File: src/rtl/fb_pkg.sv
// Shared constants and types for the framebuffer RAM port arbiter.
package fb_pkg;
  localparam int unsigned FB_WIDTH  = 640;
  localparam int unsigned FB_HEIGHT = 480;
  localparam int unsigned FB_PIX_W  = 3;
  localparam int unsigned FB_ADDR_W = 19;

  typedef enum logic [1:0] {IDLE, WRITE, DONE} fb_wr_state_t;

  typedef logic [FB_PIX_W-1:0] pixel_t;
endpackage

File: src/rtl/fb_row_shifter.sv
// Row buffer: parallel-loads a whole row, shifts one pixel per write, pixel 0 first.
module fb_row_shifter
  import fb_pkg::*;
#(
  parameter int unsigned WIDTH = FB_WIDTH,
  parameter int unsigned PIX_W = FB_PIX_W
) (
  input  logic                   clk_sys,
  input  logic                   rst_n,
  input  logic                   load,
  input  logic [PIX_W*WIDTH-1:0] load_data,
  input  logic                   shift,
  output logic [PIX_W-1:0]       pix
);

  logic [PIX_W*WIDTH-1:0] row_q, row_d;

  always_comb begin
    row_d = row_q;
    if (load) begin
      row_d = load_data;
    end else if (shift) begin
      row_d = {{PIX_W{1'b0}}, row_q[PIX_W*WIDTH-1:PIX_W]};
    end
  end

  always_ff @(posedge clk_sys) begin
    if (!rst_n) row_q <= '0;
    else        row_q <= row_d;
  end

  assign pix = row_q[PIX_W-1:0];

endmodule

File: src/rtl/fb_port_arbiter.sv
// Single-port framebuffer RAM arbiter: VGA reads win every cycle, UART rows are
// serialised into pixel writes in the cycles the reader leaves free.
module fb_port_arbiter
  import fb_pkg::*;
#(
  parameter int unsigned WIDTH  = FB_WIDTH,
  parameter int unsigned HEIGHT = FB_HEIGHT,
  parameter int unsigned PIX_W  = FB_PIX_W,
  parameter int unsigned ADDR_W = FB_ADDR_W
) (
  input  logic                   clk_sys,
  input  logic                   rst_n,
  input  logic                   rd_req,
  input  logic [ADDR_W-1:0]      rd_addr,
  output logic                   rd_valid,
  output logic [PIX_W-1:0]       rd_data,
  input  logic                   wr_row_valid,
  input  logic [8:0]             wr_row,
  input  logic [PIX_W*WIDTH-1:0] wr_row_data,
  output logic                   wr_row_ready,
  output logic                   wr_done,
  output logic                   err_row,
  output logic [ADDR_W-1:0]      ram_addr,
  output logic                   ram_wren,
  output logic [PIX_W-1:0]       ram_data,
  input  logic [PIX_W-1:0]       ram_q
);

  fb_wr_state_t      state_q, state_d;
  logic [9:0]        col_q, col_d;
  logic [ADDR_W-1:0] base_q, base_d;
  logic              err_row_q, err_row_d;
  logic [1:0]        rd_pipe_q, rd_pipe_d;
  logic              load, shift, grant_wr;
  logic [PIX_W-1:0]  cur_pix;

  fb_row_shifter #(
    .WIDTH (WIDTH),
    .PIX_W (PIX_W)
  ) u_shifter (
    .clk_sys   (clk_sys),
    .rst_n     (rst_n),
    .load      (load),
    .load_data (wr_row_data),
    .shift     (shift),
    .pix       (cur_pix)
  );

  always_comb begin
    state_d   = state_q;
    col_d     = col_q;
    base_d    = base_q;
    err_row_d = err_row_q;
    load      = 1'b0;
    shift     = 1'b0;
    grant_wr  = (state_q == WRITE) && !rd_req;
    rd_pipe_d = {rd_pipe_q[0], rd_req};

    unique case (state_q)
      IDLE: begin
        if (wr_row_valid) begin
          if (wr_row < 9'(HEIGHT)) begin
            load    = 1'b1;
            base_d  = ADDR_W'(wr_row) * ADDR_W'(WIDTH);
            col_d   = '0;
            state_d = WRITE;
          end else begin
            err_row_d = 1'b1;
          end
        end
      end
      WRITE: begin
        if (grant_wr) begin
          shift = 1'b1;
          if (col_q == 10'(WIDTH - 1)) begin
            col_d   = '0;
            state_d = DONE;
          end else begin
            col_d = col_q + 10'd1;
          end
        end
      end
      DONE:    state_d = IDLE;
      default: state_d = IDLE;
    endcase
  end

  always_ff @(posedge clk_sys) begin
    if (!rst_n) begin
      state_q   <= IDLE;
      col_q     <= '0;
      base_q    <= '0;
      err_row_q <= 1'b0;
      rd_pipe_q <= '0;
    end else begin
      state_q   <= state_d;
      col_q     <= col_d;
      base_q    <= base_d;
      err_row_q <= err_row_d;
      rd_pipe_q <= rd_pipe_d;
    end
  end

  // RAM port is steered combinationally so a read address reaches the RAM in its request cycle.
  assign ram_wren     = grant_wr;
  assign ram_addr     = grant_wr ? (base_q + ADDR_W'(col_q)) : rd_addr;
  assign ram_data     = grant_wr ? cur_pix : '0;

  assign rd_valid     = rd_pipe_q[1];
  assign rd_data      = ram_q;
  assign wr_row_ready = (state_q == IDLE);
  assign wr_done      = (state_q == DONE);
  assign err_row      = err_row_q;

endmodule

File: config.mk
export PLATFORM = ihp-sg13g2
export DESIGN_NAME = fb_port_arbiter
export DESIGN_NICKNAME = d
export VERILOG_FILES = /design/src/rtl/fb_pkg.sv /design/src/rtl/fb_row_shifter.sv /design/src/rtl/fb_port_arbiter.sv
export SDC_FILE = /design/constraint.sdc
export NUM_CORES = 2
export LEC_CHECK = 0
export BUFFER_PORTS_ARGS = -buffer_cell sg13g2_buf_2
export CELL_PAD_IN_SITES_DETAIL_PLACEMENT = 0
export CELL_PAD_IN_SITES_GLOBAL_PLACEMENT = 2
export CORE_MARGIN = 30
export CORE_UTILIZATION = 35
export CTS_CLUSTER_SIZE = 8
export DETAILED_ROUTE_END_ITERATION = 12
export PLACE_DENSITY_LB_ADDON = 0.3
export SYNTH_ARGS = -nofsm -noshare
export SYNTH_HDL_FRONTEND = slang
export SYNTH_SLANG_ARGS = --single-unit
File: constraint.sdc
create_clock -name clk_sys -period 3.3 [get_ports clk_sys]
set_clock_uncertainty 0.15 [all_clocks]
set_input_delay 0.33 -clock clk_sys [delete_from_list [all_inputs] [get_ports clk_sys]]
set_output_delay 0.33 -clock clk_sys [all_outputs]
set_load 0.005 [all_outputs]
# After elaboration in Yosys (flattened, before gate mapping)
# Cells that the tools add are included.
[totals]
register_bits = 1947
in_bits = 1955
out_inout_bits = 30
elab_cells = 46
[classes]
n_eq_ne = 7
reduce_logical = 9
n_lt_le_gt_ge = 1
n_mux = 19
addsub = 2
n_bitwise = 1
n_mul = 1
[op_table]
columns = ["cell", "count"]
rows = [
  ["2-to-1 mux 1920 bit", 2],
  ["2-to-1 mux 10 bit", 4],
  ["case mux 10 bit (2 select lines)", 1],
  ["adder 19 x 10 -> 19 bit", 1],
  ["2-to-1 mux 19 bit", 1],
  ["multiplier 9 x 3 -> 12 bit, second input constant", 1],
  ["adder 10 x 1 -> 10 bit, second input constant", 1],
  ["equality test 10 bit, second input constant", 1],
  ["less-than comparator 9 bit, second input constant", 1],
  ["2-to-1 mux 2 bit", 4],
  ["AND reduction 4 bit", 2],
  ["AND reduction 3 bit", 2],
  ["2-to-1 mux 1 bit", 5],
  ["!= test 2 x 1 -> 1 bit, second input constant", 2],
  ["!= test 2 bit, second input constant", 2],
  ["case mux 2 bit (2 select lines)", 1],
  ["nonzero test 2 bit", 2],
  ["2-to-1 mux 3 bit", 1],
  ["equality test 2 x 1 -> 1 bit, second input constant", 1],
  ["equality test 2 bit, second input constant", 1],
  ["logical NOT 2 bit", 1],
  ["logical AND 1 bit", 1],
  ["logical NOT 1 bit", 1],
  ["inverter 1 bit", 1],
]

# Depth between registers and ports, before layout
[logic_depth]
depth_word = 6
ltp_mapped = 13

# By module
# From an unflattened synthesis, not the netlist that was laid out.
[hier_totals]
cells_unflattened = 11021
area_unflattened_um2 = 198386.3
[modules_own_cells]
columns = ["mod", "area_per_inst_um2", "seq_area_each_um2", "n_inst", "cells_per_inst"]
rows = [
  ["fb_row_shifter", 194345.7, 94058.5, 1, 10722],
  ["fb_port_arbiter", 4040.6, 1322.7, 1, 299],
]

# Least setup slack after synthesis
# Ideal clock, no wire load.
[synth_path]
path_type = "input to register"
startpoint = "input port wr_row[6]"
endpoint = "register u_shifter.row_q[1810]"
slack_ns = 1.681
setup_ns = 0.128
arrival_time_ns = 1.341
path_stages = 12
cell_sequence = "buf_8 > nand4_1 > and3_2 > buf_8 > nor2_2 > buf_8 > buf_16 > buf_16 > buf_16 > buf_16 > nand2_2 > a21oi_2"
[synth_via]
elab_chain_len = 5
elab_cells_between_ends = 6
cone_classes = "order compare: 1; mux: 4; reduce/logical: 1"
[synth_rtl]
columns = ["item", "line_no", "rtl"]
rows = [
  ["start: declaration", "fb_port_arbiter.sv:18", "input logic [8:0] wr_row,"],
  ["less-than comparator 9 bit (*)", "fb_port_arbiter.sv:62", "if (wr_row < 9'(HEIGHT)) begin"],
  ["2-to-1 mux 1 bit (*)", "fb_port_arbiter.sv:62", ""],
  ["2-to-1 mux 1 bit (*)", "fb_port_arbiter.sv:61", "if (wr_row_valid) begin"],
  ["2-to-1 mux 1 bit (*)", "fb_port_arbiter.sv:59", "unique case (state_q)"],
  ["2-to-1 mux 1920 bit / nonzero test 2 bit (equally long branches)", "-", ""],
  ["end signal: assignment", "fb_row_shifter.sv:29", "else row_q <= row_d;"],
  ["end: declaration", "fb_row_shifter.sv:16", "logic [PIX_W*WIDTH-1:0] row_q, row_d;"],
]
# Mark *: on every way between the ends. The rest lies on a longest branch, timed or not.
# A chain may end at the register's enable or synchronous reset.

# Worst setup path after layout
[layout_path]
startpoint = "input port rd_req"
endpoint = "output port ram_addr[12]"
[layout_via]
elab_chain_len = 3
[layout_rtl]
columns = ["item", "line_no", "rtl"]
rows = [
  ["start: declaration", "fb_port_arbiter.sv:13", "input logic rd_req,"],
  ["logical NOT 1 bit", "fb_port_arbiter.sv:56", "grant_wr = (state_q == WRITE) && !rd_req;"],
  ["logical AND 1 bit", "fb_port_arbiter.sv:56", ""],
  ["2-to-1 mux 19 bit", "fb_port_arbiter.sv:106", "assign ram_addr = grant_wr ? (base_q + ADDR_W'(col_q)) : rd_addr;"],
  ["end: declaration", "fb_port_arbiter.sv:23", "output logic [ADDR_W-1:0] ram_addr,"],
]
# No other way between the ends.

==> flow_summary.json <==
{
  "ys_ff_latch": 1947,
  "path_cells": "dlygate4sd3_1 > buf_2 > or2_1 > buf_1 > buf_1 > buf_1 > buf_1 > nand2_1 > o21ai_1 > buf_2",
  "antenna_found_initial": 120,
  "drv_fanout": 1,
  "setup_tns_ps": 0,
  "finalHoldViolCount": 0,
  "syn_area_sq_um": 168300,
  "hold_path.class": "flop to flop",
  "synth_area_leaders": "dfrbpq_1 (57%), a22oi_1 (12%), a21oi_1 (7.8%)",
  "drive_above_1_share_pct": 22.13,
  "drt_iter0_drc": 6811,
  "gp_congestion": 0.6437,
  "preCtsSetupSlack_ps": 680.9,
  "fin_ws_ps": 512.1,
  "pwr-share-clk_pct": 35.3,
  "vias": 92490,
  "synth_xor_area_share_pct": 0.1984,
  "cts_inserted_buffers": 325,
  "rows": 183,
  "synth_common_cells": "dfrbpq_1 (1947), a22oi_1 (1918), a21oi_1 (1440)",
  "fillCellCount": 26530,
  "synth_largest_area_cell": "dfrbpq_1",
  "synthMuxAreaShare_pct": 0.1402,
  "yosys.area.top_type_share_pct": 56.69,
  "clock_path_buffers": 4,
  "cp.arrival_ps": 2310,
  "start_util_pct": 35.11,
  "top_usage_layer": "Metal2",
  "worst_slew_pin_slew_ps": 833.8,
  "drv_cap": 0,
  "relSlewSlack_pct": 66.75,
  "max_freq_mhz": 358.7,
  "power.switching_mw": 12.27,
  "slew_violations": 0,
  "use_metal4_pct": 0.9682,
  "avgRoutedWirePerCell_microns": 38.44,
  "clk_pin_slew_worst_paths_ps": 20,
  "htreeDepth": 6,
  "die_area_sq_um": 567800,
  "synthFlopType": "dfrbpq_1",
  "dp_hpwl_microns": 487700,
  "endpoint_kind": "primary output",
  "grt_max_degree": 17,
  "finalNonFillerCells": 15570,
  "cts_tree": "done",
  "netlist_instances": 8904,
  "grt_pass1_vias": 95370,
  "critPathRequiredTime_ps": 2820,
  "cts_root_buf": "buf_16",
  "worst_path_largest_cell_delay_ps": 380,
  "die_w_microns": 753.5,
  "yosysMostFrequentCell": "dfrbpq_1",
  "totalWireLength_microns": 598400,
  "critPathMaxFanout": 8,
  "drc": 0,
  "ant_nets": 0,
  "yosysSeqAreaShare_pct": 56.69,
  "grtUsagemetal3_pct": 22.21,
  "netSwitchingFraction_pct": 19.06,
  "path_class": "input port to primary output",
  "outcome": "complete, but fails checks",
  "cts_setup_buffers": 0,
  "synth_comb_area_leader": "compound AO/OA/AOI/OAI gates",
  "taps": 0,
  "nNetsFinal": 17480,
  "final_util_pct": 50.99,
  "via_per_inst": 5.941,
  "overflow": 0,
  "use_metal2_pct": 28.87,
  "area_delta_synth_final_pct": 45.24,
  "drt_pass1_iterations": 7,
  "p_leak_nw": 16580,
  "clock_latency_ps": 460,
  "p_per_area_nw_per_um2": 263.4,
  "pwr-share-seq_pct": 53.9,
  "synthDistinctLibCells": 37,
  "setup_viol": 0,
  "dp.cells": 13260,
  "synth_compound_area_share_pct": 24.72,
  "track_usage_pct": 12.90,
  "internal-power_mw": 52.11,
  "core_sq_um": 479500,
  "die_y_microns": 753.5,
  "path_common_cell": "buf_1",
  "cpMaxStageDelayCell": "dlygate4sd3_1",
  "period_needed_ps": 2788,
  "ys_warn_count": 1,
  "combPwrFrac_pct": 10.8,
  "ir_drop_v": 0.01017,
  "avgSynthCellArea_sq_um": 18.90,
  "port-buffer-count": 1978,
  "critPathLaunchType": "input port",
  "period_share_pct": 84.48,
  "grt_pass1_wl_microns": 822900,
  "synth_simple_gate_area_share_pct": 10.10,
  "ios": 1985,
  "violations": "fanout limit",
  "clock_sinks": 1947,
  "grt_setup_unrepaired": "false"
}
==> layer usage <==
| layer | share of wire [%] | vias to the layer above | wire [microns] |
|---|---|---|---|
| Metal5 | 0.53 | - | 3153 |
| Metal4 | 5.4 | 195 | 32570 |
| Metal3 | 47 | 3146 | 281800 |
| Metal2 | 47 | 43830 | 280900 |
| Metal1 | - | 45320 | - |
==> per-stage QoR <==
stage / cell area (sq um) / power (mW) / hold WS, ps
detailed placement: 197400 / 40.23 / 104.2
global placement: 197400 / 40.12 / 103.1
global route: 244400 / 66.05 / 35.02
CTS: 244300 / 64.38 / 27.55
floorplan: 182500 / 38.54 / 99.03
finish: 244500 / 64.40 / 112.2
==> cells in the final DEF, fill, tap and decap left out, types with 12 or more instances in the layout <==
| cell type | Yosys | final |
|---|---|---|
| a22oi_1 | 1918 | 1918 |
| nand2_2 | 512 | 512 |
| antennanp | 0 | 38 |
| mux2_1 | 13 | 13 |
| dfrbpq_1 | 1947 | 1947 |
| nor3_1 | 18 | 18 |
| and2_1 | 13 | 13 |
| a21oi_1 | 1440 | 1440 |
| tiehi | 1 | 1947 |
| buf_8 | 191 | 24 |
| xnor2_1 | 16 | 16 |
| buf_1 | 386 | 1281 |
| dlygate4sd3_1 | 0 | 1932 |
| inv_1 | 12 | 12 |
| o21ai_1 | 34 | 34 |
| buf_2 | 196 | 2053 |
| a21oi_2 | 500 | 500 |
| nor2_1 | 21 | 21 |
| buf_16 | 63 | 338 |
| nand2_1 | 1433 | 1433 |
==> what timing repair did <==
item / CTS / global route
hold buffers: 1932 / 0
resized for setup: 0 / 0
endpoints found under the hold margin: 1934 / 0
==> state kept, by name (all words and copies together), names as in the netlist <==
name	flops
col_q	10
err_row	1
u_shifter.row_q	1920
state_q	2
base_q	12
rd_pipe_q	2
==> cell families after synthesis <==
family / Yosys count
AOI/OAI and AO/OA: 3903
and+or+nand+nor: 2052
DFF: 1947
buffers and inverters: 965
xor gates and xnor gates: 23
muxes: 13
other: 1
==> worst max-delay path, delay by kind of cell <==
| kind | cells | cell delay (ps) |
|---|---|---|
| AND/OR/NAND/NOR | 2 | 340 |
| buffers and inverters | 7 | 1540 |
| AO/OA/AOI/OAI | 1 | 80 |
==> power by group through the flow <==
stage / sequential, mW / clock, mW / combinational (mW)
2_1_floorplan: 34.7 / 0 / 3.83
3_3_place_gp: 35.0 / 0 / 5.17
3_5_place_dp: 35.0 / 0 / 5.24
4_1_cts: 34.7 / 22.8 / 6.84
5_1_grt: 34.8 / 23.7 / 7.53
6_report: 34.7 / 22.7 / 6.94
==> area by class of cell <==
cell class	count	area (sq um)	share of cell area [%]
antenna	38	206.8	0.08461
sequential	1947	95380	39.02
timing repair buffer	5295	60110	24.59
multi-input combinational	5991	59230	24.23
tie	1947	14130	5.780
clock buffer	338	15330	6.271
inverter	13	83.46	0.03414
==> final timing paths <==
kind	startpoint	end	slack (ps)	cells after the start
worst max-delay path	rd_req	ram_addr[12]	510	10
worst min-delay path	rd_pipe_q[0]	rd_pipe_q[1]	110	1
worst max register to register	state_q[0]	u_shifter.row_q[754]	880	10
worst min register to register	rd_pipe_q[0]	rd_pipe_q[1]	110	1
Power figures use the tool's default switching activity.
